<file path="config.mk">
export PLATFORM = ihp-sg13g2
export DESIGN_NAME = count_sequence_monitor
export DESIGN_NICKNAME = d
export VERILOG_FILES = /design/src/rtl/count_sequence_monitor.sv
export SDC_FILE = /design/constraint.sdc
export NUM_CORES = 1
export LEC_CHECK = 0
export BUFFER_PORTS_ARGS = -buffer_cell sg13g2_buf_2
export CAP_MARGIN = 20
export CORE_AREA = 18 18 93 96
export CTS_CLUSTER_SIZE = 4
export DETAILED_ROUTE_END_ITERATION = 10
export DIE_AREA = 0 0 111 114
export PLACE_DENSITY = 0.73
export REMOVE_ABC_BUFFERS = 1
export SYNTH_ARGS = -nofsm -noshare
export SYNTH_HDL_FRONTEND = slang
export SYNTH_SLANG_ARGS = --single-unit
</file>
<file path="constraint.sdc">
create_clock -name clk -period 1.2 [get_ports clk]
set_clock_uncertainty 0.1 [all_clocks]
set_input_delay 0.12 -clock clk [delete_from_list [all_inputs] [get_ports clk]]
set_output_delay 0.12 -clock clk [all_outputs]
set_load 0.02 [all_outputs]
</file>
<file path="src/rtl/count_sequence_monitor.sv">
// Checks that a sampled WIDTH-bit counter advances by exactly +1 (modulo 2**WIDTH), locks after
// SYNC_LEN good steps, and records every mismatch seen while locked for on-board debug.
module count_sequence_monitor #(
  parameter int WIDTH     = 4,
  parameter int SYNC_LEN  = 2,
  parameter int ERR_CNT_W = 8
) (
  input  logic                 clk,
  input  logic                 RSTn,
  input  logic                 en,
  input  logic                 clear,
  input  logic [WIDTH-1:0]     count_in,
  output logic                 locked,
  output logic                 err,
  output logic                 err_sticky,
  output logic [ERR_CNT_W-1:0] err_count,
  output logic [WIDTH-1:0]     first_exp,
  output logic [WIDTH-1:0]     first_got,
  output logic [1:0]           state
);

  localparam int SC_W = $clog2(SYNC_LEN + 1);
  localparam logic [SC_W-1:0] SYNC_LAST = SC_W'(SYNC_LEN - 1);

  typedef enum logic [1:0] {
    IDLE  = 2'b00,
    SYNC  = 2'b01,
    TRACK = 2'b10
  } state_t;

  state_t               r_state;
  logic [SC_W-1:0]      r_sync_cnt;
  logic [WIDTH-1:0]     r_prev;
  logic                 r_locked;
  logic                 r_err;
  logic                 r_err_sticky;
  logic [ERR_CNT_W-1:0] r_err_count;
  logic [WIDTH-1:0]     r_first_exp;
  logic [WIDTH-1:0]     r_first_got;

  logic [WIDTH-1:0]     w_exp;
  logic                 w_match;
  logic                 w_track_err;
  logic                 w_sticky_base;
  logic [ERR_CNT_W-1:0] w_cnt_base;

  function automatic logic [ERR_CNT_W-1:0] sat_inc(input logic [ERR_CNT_W-1:0] v);
    if (&v) begin
      sat_inc = v;
    end else begin
      sat_inc = v + {{(ERR_CNT_W-1){1'b0}}, 1'b1};
    end
  endfunction

  // Expected value, match decision and status values with a coincident clear already applied
  always_comb begin
    w_exp         = r_prev + {{(WIDTH-1){1'b0}}, 1'b1};
    w_match       = (count_in == w_exp);
    w_track_err   = en & (r_state == TRACK) & ~w_match;
    w_sticky_base = clear ? 1'b0 : r_err_sticky;
    w_cnt_base    = clear ? {ERR_CNT_W{1'b0}} : r_err_count;
  end

  // Lock FSM, previous-sample register and one-cycle error pulse
  always_ff @(posedge clk or negedge RSTn) begin
    if (!RSTn) begin
      r_state    <= IDLE;
      r_sync_cnt <= {SC_W{1'b0}};
      r_prev     <= {WIDTH{1'b0}};
      r_locked   <= 1'b0;
      r_err      <= 1'b0;
    end else begin
      r_err <= w_track_err;
      case (r_state)
        IDLE: begin
          if (en) begin
            r_state    <= SYNC;
            r_sync_cnt <= {SC_W{1'b0}};
          end
        end
        SYNC: begin
          if (en) begin
            if (w_match && (r_sync_cnt == SYNC_LAST)) begin
              r_state    <= TRACK;
              r_locked   <= 1'b1;
              r_sync_cnt <= {SC_W{1'b0}};
            end else if (w_match) begin
              r_sync_cnt <= r_sync_cnt + SC_W'(1);
            end else begin
              r_sync_cnt <= {SC_W{1'b0}};
            end
          end
        end
        TRACK: begin
          if (w_track_err) begin
            r_state    <= SYNC;
            r_locked   <= 1'b0;
            r_sync_cnt <= {SC_W{1'b0}};
          end
        end
        default: begin
          r_state    <= IDLE;
          r_locked   <= 1'b0;
          r_sync_cnt <= {SC_W{1'b0}};
        end
      endcase
      if (en) begin
        r_prev <= count_in;
      end
    end
  end

  // Debug status: a coincident clear wipes history before the new error is logged
  always_ff @(posedge clk or negedge RSTn) begin
    if (!RSTn) begin
      r_err_sticky <= 1'b0;
      r_err_count  <= {ERR_CNT_W{1'b0}};
      r_first_exp  <= {WIDTH{1'b0}};
      r_first_got  <= {WIDTH{1'b0}};
    end else if (w_track_err) begin
      r_err_sticky <= 1'b1;
      r_err_count  <= sat_inc(w_cnt_base);
      if (!w_sticky_base) begin
        r_first_exp <= w_exp;
        r_first_got <= count_in;
      end
    end else if (clear) begin
      r_err_sticky <= 1'b0;
      r_err_count  <= {ERR_CNT_W{1'b0}};
      r_first_exp  <= {WIDTH{1'b0}};
      r_first_got  <= {WIDTH{1'b0}};
    end
  end

  assign locked     = r_locked;
  assign err        = r_err;
  assign err_sticky = r_err_sticky;
  assign err_count  = r_err_count;
  assign first_exp  = r_first_exp;
  assign first_got  = r_first_got;
  assign state      = r_state;

endmodule
</file>
# After elaboration in Yosys (flattened, before gate mapping)
# Cells that the tools add are included.
[classes]
n_div = 0
add_sub_neg = 3
n_shift = 0
eq_ne = 9
reduce_logical = 8
n_lt_le_gt_ge = 0
mul = 0
n_mux = 25
bitwise = 4
[op_table]
columns = ["operator", "count"]
rows = [
  ["$mux 8", 3],
  ["$mux 4", 5],
  ["$mux 2", 9],
  ["$pmux 2 s3", 2],
  ["$ne 2x2->1 const B", 5],
  ["$add 8x1->8 const B", 1],
  ["$reduce_and 4->1", 2],
  ["$reduce_and 8->1", 1],
  ["$mux 1", 5],
  ["$add 4x1->4 const B", 1],
  ["$eq 2x1->1 const B", 2],
  ["$eq 4x4->1", 1],
  ["$pmux 1 s3", 1],
  ["$reduce_and 3->1", 1],
  ["$add 2x1->2 const B", 1],
  ["$and 1x1->1", 2],
  ["$eq 2x2->1 const B", 1],
  ["$logic_not 2->1", 1],
  ["$not 1->1", 2],
  ["$reduce_and 2->1", 1],
  ["$reduce_bool 2->1", 1],
  ["$logic_and 1x1->1", 1],
]
[totals]
memories = 0
register_bits = 27
ram_bits = 0
rom_bits = 0
output_inout_bits = 21
in_bits = 8
wordCells = 58
latch_bits = 0

# Depth between registers and ports, before layout
# Gate-level depths: netlist (run 1).
[depth]
word_depth = 6
ltp_mapped = 7

# Worst setup path after synthesis (run 1)
# Ideal clock, no wire load.
[synth_timing]
path_kind = "register to register"
from = "reg r_prev[1]"
to = "reg r_err_count[5], in the netlist err_count[5]"
path_stages_with_launch = 6
arrival_time_ns = 1.006
period_less_slack_ns = 1.228
slack_ns = -0.028
required_time_ns = 0.978
setup_time_ns = 0.122
cell_sequence = "dfrbpq_1 -> xnor2_1 -> a221oi_1 -> or3_2 -> and4_1 -> mux2_1"
[synth_via]
elab_chain_cells = 5
[synth_lines]
columns = ["item", "line", "rtl"]
rows = [
  ["start, declared", "33", "logic [WIDTH-1:0] r_prev;"],
  ["start signal, assigned", "69", "r_prev <= {WIDTH{1'b0}};"],
  ["start signal, assigned", "108", "r_prev <= count_in;"],
  ["$add 4x1->4", "57", "w_exp = r_prev + {{(WIDTH-1){1'b0}}, 1'b1};"],
  ["$eq 4x4->1", "58", "w_match = (count_in == w_exp);"],
  ["$not 1->1", "59", "w_track_err = en & (r_state == TRACK) & ~w_match;"],
  ["$and 1x1->1", "59", ""],
  ["$mux 8", "120", "end else if (w_track_err) begin"],
  ["end signal, assigned", "117", "r_err_count <= {ERR_CNT_W{1'b0}};"],
  ["end signal, assigned", "122", "r_err_count <= sat_inc(w_cnt_base);"],
  ["end signal, assigned", "129", "r_err_count <= {ERR_CNT_W{1'b0}};"],
  ["end, declared", "37", "logic [ERR_CNT_W-1:0] r_err_count;"],
]
# No other way between the ends.
# A chain may end at the register's enable or synchronous reset.

# Worst setup path in the final report (run 1)
[layout_timing]
from = "reg r_prev[2]"
to = "reg r_sync_cnt[1]"
[layout_via]
elab_chain_cells = 6
word_cells_on_any_way = 11
classes_between = "add/sub: 1; eq/ne: 2; mux: 4; bitwise: 2; reduce/logical: 2"
[layout_lines]
columns = ["item", "line", "rtl"]
rows = [
  ["$add 4x1->4 (*)", "57", ""],
  ["$eq 4x4->1 (*)", "58", ""],
  ["$mux 2 (tied with other cells)", "87", "end else if (w_match) begin"],
  ["$mux 2 or $and 1x1->1 (tied branches)", "83, 59", ""],
  ["$mux 2 or $ne 2x2->1 (tied branches)", "-", ""],
  ["$pmux 2 s3 or $reduce_and 3->1 (tied branches)", "-", ""],
  ["end signal, assigned", "86", "r_sync_cnt <= {SC_W{1'b0}};"],
  ["end signal, assigned", "88", "r_sync_cnt <= r_sync_cnt + SC_W'(1);"],
  ["end signal, assigned", "90", "r_sync_cnt <= {SC_W{1'b0}};"],
  ["end, declared", "32", "logic [SC_W-1:0] r_sync_cnt;"],
]
# Mark *: on every way between the ends. The rest lies on a longest branch, timed or not. The select of a mux whose other input is x is not followed.

==> results of run 1 <==
==> worst min-delay path by stage <==
stage | startpoint | end | slack (ps) | cells past startpoint
2_1_floorplan | clear | err_count[2]$_DFF_PN0_ | 80 | 1
6_report | clear | err_count[2]$_DFF_PN0_ | 10 | 2
4_1_cts | clear | err_count[2]$_DFF_PN0_ | 0.9 | 2
3_3_place_gp | r_sync_cnt[1]$_DFFE_PN0P_ | r_sync_cnt[1]$_DFFE_PN0P_ | 170 | 2
3_5_place_dp | r_sync_cnt[1]$_DFFE_PN0P_ | r_sync_cnt[1]$_DFFE_PN0P_ | 170 | 2
5_1_grt | clear | err_count[2]$_DFF_PN0_ | 4 | 2
==> routing by layer <==
layer   part of all wire (%)  wire length, microns
Metal2                    56                  2830
Metal3                    41                  2080
Metal4                   3.6                   185
Metal5                     0                     0
==> state kept, by name (all words and copies together) (netlist names), 2 cells and up <==
name / flops
err_count: 8
r_sync_cnt: 2
first_got: 4
state: 2
r_prev: 4
first_exp: 4
==> cell usage in the layout (no fill, tap or decap) <==
cell type and count:
buf_1 42, buf_2 31, dfrbpq_1 24, nor3_1 15, inv_1 13, o21ai_1 11
nand2_1 10, a21o_1 9, a21oi_1 8, nor2_1 7, nand3_1 7, mux2_1 7
nor2b_1 6, xnor2_1 5, buf_4 5, xor2_1 3, nand4_1 3, nand2b_1 3
nor4_1 3, dfrbpq_2 3, a221oi_1 2, and2_1 2, nor3_2 2, and4_1 2
nor2b_2 1, nor2_2 1, or3_2 1, nor4_2 1, and3_1 1, and2_2 1
mux2_2 1
==> power by group through the flow <==
stage / Sequential (mW) / Combinational, mW / Clock (mW)
6_report: 1.28 / 0.248 / 0.337
5_1_grt: 1.29 / 0.274 / 0.401
4_1_cts: 1.28 / 0.245 / 0.354
3_5_place_dp: 1.30 / 0.236 / 0
3_3_place_gp: 1.29 / 0.228 / 0
2_1_floorplan: 1.31 / 0.103 / 0
==> cell type report <==
class	count	area share [%]
clock buffers	5	2.22
clock inverters	1	0.166
inverters	12	2.00
multi-input cells	112	37.1
flip-flops and latches	27	40.6
repair buffers	73	17.9
==> cells in the mapped netlist, drive strengths merged <==
library cell  count
dfrbpq           27
nor3             17
inv              12
o21ai            11
nand2            10
a21o              9
a21oi             8
mux2              8
nor2              8
buf               7
nand3             7
nor2b             7
xnor2             5
nor4              4
and2              3
nand2b            3
nand4             3
xor2              3
a221oi            2
and4              2
and3              1
or3               1
==> cell families after synthesis <==
logic type,after synthesis,synth area share (%)
AO/OA/AOI/OAI,30,11.8
XOR/XNOR,8,4.34
buffers and inverters,19,5.63
flip-flops,27,49.5
multiplexers,8,5.50
AND/OR/NAND/NOR,66,23.2
==> metrics by stage <==
step                area, sq um  cells  utilization, %
finish                     3270    230            58.1
global route               3270    230            58.1
CTS                        3260    229            58.0
detailed placement         3140    220            55.8
global placement           3140    220            55.8
floorplan                  2590    151               -
==> timing repair <==
action | 4_1_cts | 5_1_grt
endpoints found under the setup margin | 22 | 22
setup buffers | 4 | 1
resized for setup | 7 | 0
endpoints found under the hold margin | 0 | 0
pin swaps | 6 | 0
==> impl_results.md, run 1 <==
* Run status: finished with violations
* Failing checks: setup timing
* Initial DRC count at 113
* Htree depth at 2
* Final worst path period share at 104%
* Synth top area cells: dfrbpq_1 49%, nor3_1 5.4%, mux2_1 4.8%, a21o_1 4.3%, o21ai_1 3.7%
* Setup crit end: r_sync_cnt[1]$_DFFE_PN0P_
* Root Driver: buf_4
* HP Class: input pin to flip-flop
* HPWL Detailed at 4.05 mm
* Synth unique cells at 28
* Slew HR at around 90%
* Die area at approximately 0.013 sq mm
* IO Port Bufs at 28
* Measured slew at the worst slew-check pin at 300 ps
* DRT antenna net count at 0
* CP startpoint: r_prev[2]$_DFFE_PN0P_
* FP Rows at 20
* Post-synthesis sequential element count at 27
* Biggest area consumer among synthesized cells: dfrbpq_1
* Worst r2r src: r_prev[2]$_DFFE_PN0P_
* Internal at 1.53 mW
* Cts bufs inserted at 5
* Tapcell Cnt at 0
* First-pass GRT wire length at 8.37 mm
* Worst Path Buf+Inv at 2
* Gate count of the mapped netlist at 158
* Post-route setup slack at -45.7 ps
* Clk buf depth at 2
* WS Path Type: flip-flop to flip-flop
* RSZ-0062 raised after global routing: true
* CTS tree: built
* Worst-path cell chain: nand3_1 > xnor2_1 > nor3_2 > buf_2 > buf_1 > o21ai_1 > a21oi_1
* Grt Metal4 use at 0%
* Metal2 Use GR at ~17%
* Io pins at 29
* WP depth at 7
* Combinational group share of total power at 13.3%
* Worst path slowest cell: dfrbpq_2
* Final total negative setup slack at -424 ps
* Max incr delay on CP at 230 ps
* Clock Sinks at 27
* Vias per inst at a little under 6
* Diodes inserted at 0
* Top Family by Delay on Critical Path: simple AND/OR/NAND/NOR gates
* Ys Warns at 1
* Leak at 162 nW
* Most Crowded Layer GR: Metal2
* Chip width at 111 microns
* Largest net degree at the start of global routing at 9
* Switching power at 342 uW
* Fraction of layout cells with a size suffix above 1 at 20.4%
* Flop pwr share at 68.7%
* Post-layout nets at between 200 and 250
* R2r worst-path depth at 7
* Wire per inst at 22.1 microns
* Critical Path End Type: flip-flop
* Slew Viols, Final at 0
* Max-fanout violation count at 0
* GR Util Metal3 at 8.22%
* Initial core utilization at between 40 and 50%
* Fmax at 803 MHz
* Routability cong. at approximately 0.5
* Vias in the first global route at 1390
* Multi-input logic area at 0.00121 sq mm
* RR Endpoint: r_sync_cnt[1]$_DFFE_PN0P_
* Peak supply drop at between 4 and 5 mV
* Fill cells at 312
* CTS Hold Bufs at 0
* Max_cap viols at 0
* Switching fraction of total power at 18.3%
* Core area at 0.00562 sq mm
* GRT Residual Overflow at 0
* Worst EP arrival at approximately 1200 ps
* Die Y at 114 microns
* Yosys top cell area share at 49.5%
* Total GRT Usage at under 10%
* Tot Pwr at 1.87 mW
* Antenna violations before repair at 0
* Dpl ws at -90.6 ps
* Seq/Total Area, Yosys at approximately half
* Clk Latency, worst-skew pair at roughly 190 ps
* Vias at 1364
* Clk pwr share at 18.0%
* Pwr dens at 572 mW/mm^2
* Clk slew on worst S/H paths at 50 ps
* Syn Area/Cell at approximately 17 sq um
* Startpoint types: flip-flop
* Final hold slack at 13.0 ps
* P&R area growth vs syn at 22.3%
* Minimum clock period at 1250 ps
* Mapped cell area at 0.00267 sq mm
* Final Hold Fails at 0
* TritonRoute pass-1 iters at 4
* Critical Path RT at 1170 ps
* FF/Latch Area at between 0.001 and 0.0015 sq mm
* # DRC at 0
* Largest fanout on the critical path at 8
* Setup Viol. Count Final at 18
* Reg2Reg Setup Slack at -50 ps
* WL final at slightly above 5 mm
Note: power is estimated with default switching activity, not from simulation.
==> run 2: changes to the inputs <==
PLACE_DENSITY = not set   (was 0.73)
PLACE_DENSITY_LB_ADDON = 0.3   (was not set)
==> run 2 against run 1 <==
The run still ends with setup timing unresolved. Via count up 5.6%. Global-route usage up 0.47 points. Final area up 7.2%. Clock power up 3%. Flip-flop and latch count unchanged. Final cell count up 4.3%. Wire length up 12%. Utilization up 4.2 points. Non-clock buffer count up 10. Register-to-register slack about the same. Highest routed layer unchanged.
==> impl_results.md, run 2 (synthesis results as in run 1) <==
* Run status: finished with violations
* Failing checks: setup timing
* Metal2 Use GR at 18.0%
* Routability cong. at 0.478
* RSZ-0062 raised after global routing: true
* Clk buf depth at 2
* Clk Latency, worst-skew pair at ~200 ps
* Largest fanout on the critical path at 4
* Most frequent cells in the layout: 44 x buf_1, 35 x buf_2, 24 x dfrbpq_1
* Final total negative setup slack at -138 ps
* Flop pwr share at around two thirds
* Worst path slowest cell: dfrbpq_2
* CTS Hold Bufs at 0
* Fill cells at 294
* FP Rows at 20
* Diodes inserted at 0
* Minimum clock period at 1250 ps
* # DRC at 0
* First-pass GRT wire length at 9.07 mm
* Combinational group share of total power at 16.1%
* Post-route setup slack at -45.2 ps
* WL final at 5.71 mm
* Vias in the first global route at ~1500
* IO Port Bufs at 28
* Wire per inst at 23.8 microns
* Tot Pwr at 1.95 mW
* CTS tree: built
* Worst EP arrival at 1230 ps
* TritonRoute pass-1 iters at 4
* Root Driver: buf_4
* Post-layout nets at roughly 250
* Worst-path cell chain: xnor2_1 > a221oi_1 > buf_2 > buf_1 > or3_2 > and4_1 > mux2_1
* DRT antenna net count at 0
* Die Y at 114 microns
* Cts bufs inserted at 5
* Initial core utilization at 47.5%
* Metal3 wire len at 2.33 mm
* Peak supply drop at 5.26 mV
* Tapcell Cnt at 0
* Top Family by Delay on Critical Path: simple AND/OR/NAND/NOR gates
* Vias per inst at 6.00
* Fraction of layout cells with a size suffix above 1 at 28.7%
* Setup Viol. Count Final at 8
* Chip width at 111 microns
* Clk pwr share at between 15 and 20%
* FF/Latch Area at around 0.0013 sq mm
* HPWL Detailed at 4.12 mm
* Clock Sinks at 27
* Startpoint types: flip-flop
* Max-fanout violation count at 0
* Die area at between 0.01 and 0.015 sq mm
* Max incr delay on CP at ~210 ps
* Leak at 153 nW
* Most Crowded Layer GR: Metal2
* Worst Path Buf+Inv at 2
* Layout Cells excl Fill at 240
* Core area at 0.00562 sq mm
* Routed wl Metal4 at roughly 350 microns
* Largest register FFs at 8
* GR Util Metal3 at 9.07%
* P&R area growth vs syn at 31.2%
* Critical Path RT at 1190 ps
* Initial DRC count at 117
* Finished Core Util at 62.3%
* Slew Viols, Final at 0
* Final Hold Fails at 0
* Switching fraction of total power at between 10% and 20%
* Fmax at around 800 MHz
* Critical Path End Type: flip-flop
* Clk slew on worst S/H paths at about 50 ps
* Switching power at 379 uW
* Metal2 Wirelength at 3.03 mm
* Max_cap viols at 0
* GRT Residual Overflow at 0
* Total GRT Usage at 6.51%
* Vias at about 1400
* Measured slew at the worst slew-check pin at 226 ps
* Multi-input logic area at 0.00131 sq mm
* Internal at 1.57 mW
* Grt Metal4 use at 0.396%
* WS Path Type: flip-flop to flip-flop
* Pwr dens at 555 mW/mm^2
* Io pins at 29
* Antenna violations before repair at 0
* Htree depth at 2
* Final worst path period share at 104%
* HP Class: input pin to flip-flop
* Slew HR at between 90% and 100%
* Largest net degree at the start of global routing at 9
* Placed cell count at 220
* Leading cell type in the layout, fill and taps excluded: buf_1
[run 2: cell count changes in the layout (fill, tap and decap cells not counted), sizes merged]
cell	before	now
buf	78	88
[run 2: power groups by stage]
stage	logic [mW]	registers [mW]	clock network [mW]
floorplan	0.103	1.31	0
global placement	0.230	1.29	0
detailed placement	0.239	1.30	0
CTS	0.288	1.28	0.360
global route	0.343	1.29	0.400
finish	0.314	1.28	0.348
[run 2: metal layers]
| metal | vias up | part of all wire, % |
|---|---|---|
| Metal2 | 649 | 53 |
| Metal4 | 0 | 6.1 |
| Metal5 | - | 0 |
| Metal3 | 57 | 41 |
| Metal1 | 735 | - |
[run 2: repair_timing]
item | CTS | global route
resized for setup | 20 | 13
cloned | 0 | 0
setup buffers | 9 | 7
setup endpoints to repair | 22 | 23
pin swaps | 9 | 11
[run 2: final cells by class]
cell class | instances | area share (%)
inverters | 12 | 1.86
clock buffers | 5 | 2.07
clock inverters | 1 | 0.155
repair buffers | 83 | 20.6
flip-flops and latches | 27 | 37.9
multi-input cells | 112 | 37.4
[run 2: worst reg2reg max path, stage delays in order, from the launching register on]
cell	delay (ps)
dfrbpq_2	210
xnor2_1	100
a221oi_1	130
buf_2	120
buf_1	70
or3_2	100
and4_1	150
mux2_1	160
[run 2: path summary, 6_finish.rpt]
kind	from	cells past startpoint	end	slack, ps
min reg2reg	r_sync_cnt[1]$_DFFE_PN0P_	2	r_sync_cnt[1]$_DFFE_PN0P_	200
max reg2reg	r_prev[1]$_DFFE_PN0P_	7	err_count[5]$_DFF_PN0_	-50
min in group asynchronous	RSTn	1	first_got[0]$_DFFE_PN0P_	70
min	clear	2	err_count[2]$_DFF_PN0_	20
max in group asynchronous	RSTn	2	locked$_DFFE_PN0P_	640
max	r_prev[1]$_DFFE_PN0P_	7	err_count[5]$_DFF_PN0_	-50
[run 2: per-stage QoR]
stage          setup slack [ps]  instance area, sq um  hold slack [ps]
3_3_place_gp              -39.0                  3150              176
2_1_floorplan              -211                  2590             78.7
6_report                  -45.2                  3510             16.8
4_1_cts                   -42.8                  3400             11.4
3_5_place_dp               -110                  3150              178
5_1_grt                    -104                  3510             15.4
==> run 3: changes to the inputs <==
ABC_AREA = 1   (was not set)
CORE_AREA = 18 18 88 91   (was 18 18 93 96)
DIE_AREA = 0 0 106 109   (was 0 0 111 114)
clock period = 1.6 ns   (was 1.2 ns; I/O delays follow)
==> run 3 against run 2 <==
The flow now finishes without violations. Flip-flop and latch count stayed put. Highest routed layer unchanged. Critical path depth is 6 higher. Largest power group unchanged. Sequential power is 16% lower. Final area is 19% lower. Largest cell class unchanged. Clock-buffer cell count stayed put. Synthesized cell count is 1.9% lower.
==> impl_results.md, run 3 <==
* Internal at approximately 1.3 mW
* Routed wl Metal4 at 49 microns
* Seq/Total Area, Yosys at between 50% and 60%
* Fmax at roughly 650 MHz
* Most frequent cells in the layout: 33 x nand2_1, 30 x buf_2, 25 x inv_1
* Gate count of the mapped netlist at 155
* Fraction of layout cells with a size suffix above 1 at 28.0%
* Clock Sinks at 27
* Core area at 0.00500 sq mm
* Measured slew at the worst slew-check pin at 211 ps
* Biggest area consumer among synthesized cells: dfrbpq_1
* Setup crit end: err_count[3]$_DFF_PN0_
* Max_cap viols at 0
* Io pins at 29
* Flop pwr share at between 60 and 70%
* First-pass GRT wire length at 6.53 mm
* Metal3 wire len at roughly 1.7 mm
* Combinational group share of total power at between 10% and 20%
* WS Path Type: flip-flop to flip-flop
* Synth cell count leaders: 36 x nand2_1, 27 x dfrbpq_1, 25 x inv_1
* Final total negative setup slack at 0 ps
* Switching power at around 340 uW
* Largest net degree at the start of global routing at 9
* CTS tree: built
* # DRC at 0
* IO Port Bufs at 28
* GRT Residual Overflow at 0
* Clk buf depth at 2
* Setup Viol. Count Final at 0
* Ys Warns at 1
* HP Class: input pin to flip-flop
* Die area at around 0.012 sq mm
* Leak at 147 nW
* Fill cells at 290
* Placed cell count at roughly 190
* Vias in the first global route at 1129
* Layout Cells excl Fill at 200
* Mapped cell area at 0.00236 sq mm
* Initial DRC count at 56
* CTS Hold Bufs at 0
* Die Y at 109 microns
* Final worst path period share at 96.1%
* Largest register FFs at 8
* Metal2 Wirelength at approximately 2.2 mm
* Pwr dens at around 570 mW/mm^2
* DRT antenna net count at 0
* Tot Pwr at 1.60 mW
* Peak supply drop at roughly 4 mV
* Htree depth at 2
* Diodes inserted at 0
* Startpoint types: flip-flop
* Initial core utilization at between 40% and 50%
* Run status: finished, final reports clean
* Slew Viols, Final at 0
* Vias at 1079
* Clk Latency, worst-skew pair at 190 ps
* TritonRoute pass-1 iters at 4
* Cts bufs inserted at 5
* Ys flop type: dfrbpq_1
* R2r worst-path depth at 13
* Largest fanout on the critical path at 4
* Final Hold Fails at 0
* Wire per inst at 19.8 microns
* Post-synthesis sequential element count at 27
* Reg2Reg Setup Slack at 60 ps
* Switching fraction of total power at 21.3%
* Root Driver: buf_4
* WL final at 3.96 mm
* Yosys top cell area share at 56.0%
* RR Endpoint: err_count[3]$_DFF_PN0_
* Vias per inst at 5.40
* FP Rows at 19
* Worst r2r src: r_prev[1]$_DFFE_PN0P_
* Antenna violations before repair at 0
* Leading cell type in the layout, fill and taps excluded: nand2_1
* CP startpoint: r_prev[1]$_DFFE_PN0P_
* Slew HR at 91.6%
* Chip width at 106 microns
* HPWL Detailed at 3.23 mm
* Clk pwr share at 15.4%
* Syn Area/Cell at 15.2 sq um
* Tapcell Cnt at 0
* RSZ-0062 raised after global routing: true
* Critical Path RT at 1560 ps
* Total GRT Usage at 5.09%
* P&R area growth vs syn at 19.9%
* Critical Path End Type: flip-flop
* Top-count cell post-synth: nand2_1
* Synth top area cells: dfrbpq_1 56%, nand2_1 11%, o21ai_1 7.3%, inv_1 5.8%, nand2_2 3.2%
* Routability cong. at 0.465
* Synth unique cells at 19
* Max-fanout violation count at 0
* Clk slew on worst S/H paths at around 50 ps
* Post-layout nets at 209
* Worst EP arrival at 1490 ps
* Minimum clock period at 1540 ps
## run 3: how the worst min path moves through the flow
stage | start | end | slack (ps) | depth (start not counted)
2_1_floorplan | en | r_prev[0]$_DFFE_PN0P_ | 140 | 1
3_5_place_dp | r_sync_cnt[1]$_DFFE_PN0P_ | r_sync_cnt[1]$_DFFE_PN0P_ | 170 | 1
6_report | count_in[3] | r_prev[3]$_DFFE_PN0P_ | 50 | 3
3_3_place_gp | r_sync_cnt[1]$_DFFE_PN0P_ | r_sync_cnt[1]$_DFFE_PN0P_ | 170 | 1
4_1_cts | count_in[3] | r_prev[3]$_DFFE_PN0P_ | 50 | 3
5_1_grt | count_in[0] | r_prev[0]$_DFFE_PN0P_ | 60 | 3
## run 3: kinds of logic (layout without fill, tap and decap cells)
logic type | count (synthesis) | in the layout | synth area share, %
buffers and inverters | 26 | 71 | 6.07
flip-flops | 27 | 27 | 56.0
XOR/XNOR | 2 | 2 | 1.23
AND/OR/NAND/NOR | 74 | 74 | 26.6
AO/OA/AOI/OAI | 26 | 26 | 10.1
## run 3: timing repair
item	in CTS	in global routing
setup buffers	0	2
endpoints found under the setup margin	0	17
hold endpoints to repair	0	0
resized for setup	0	13
## run 3: metal layers
layer / global-route usage [%] / part of all wire [%] / vias up
Metal5: 0 / 0 / -
Metal4: 0 / 1.2 / 0
Metal3: 8.04 / 42 / 8
Metal2: 12.8 / 56 / 456
Metal1: - / - / 615
## run 3: stage by stage
step	instance area, sq um	worst slack (ps)	util, %	hold WS (ps)
floorplan	2350	113	-	141
global placement	2680	128	53.7	167
detailed placement	2680	72.9	53.7	170
CTS	2760	54.6	55.2	46.5
global route	2830	-64.5	56.6	59.3
finish	2830	62.6	56.6	54.4
## run 3: area by class of cell
cell class              instances  area [sq um]  area share, %
flip-flops and latches         27          1330           46.9
inverters                      25           138           4.87
repair buffers                 40           361           12.8
clock inverters                 1          5.44          0.192
multi-input cells             102           925           32.7
clock buffers                   5          72.6           2.56
## run 3: power groups by stage
stage	logic, mW	clock network [mW]	registers (mW)
after floorplan	0.118	0	1.12
after global placement	0.262	0	1.09
after detailed placement	0.270	0	1.09
after CTS	0.270	0.257	1.08
after global routing	0.312	0.284	1.09
final	0.276	0.247	1.08
## run 3: worst max-delay path, stage by stage, from the launching register on
cell and delay (ps):
dfrbpq_2 210, nand3_1 160, nand2_2 70, nand2_2 70, nand2_2 40, nand2_2 40
nand2_2 40, nand4_1 80, buf_2 110, nor2_2 70, nand2_2 60, nor3_2 90
nand3_1 180, o21ai_1 90
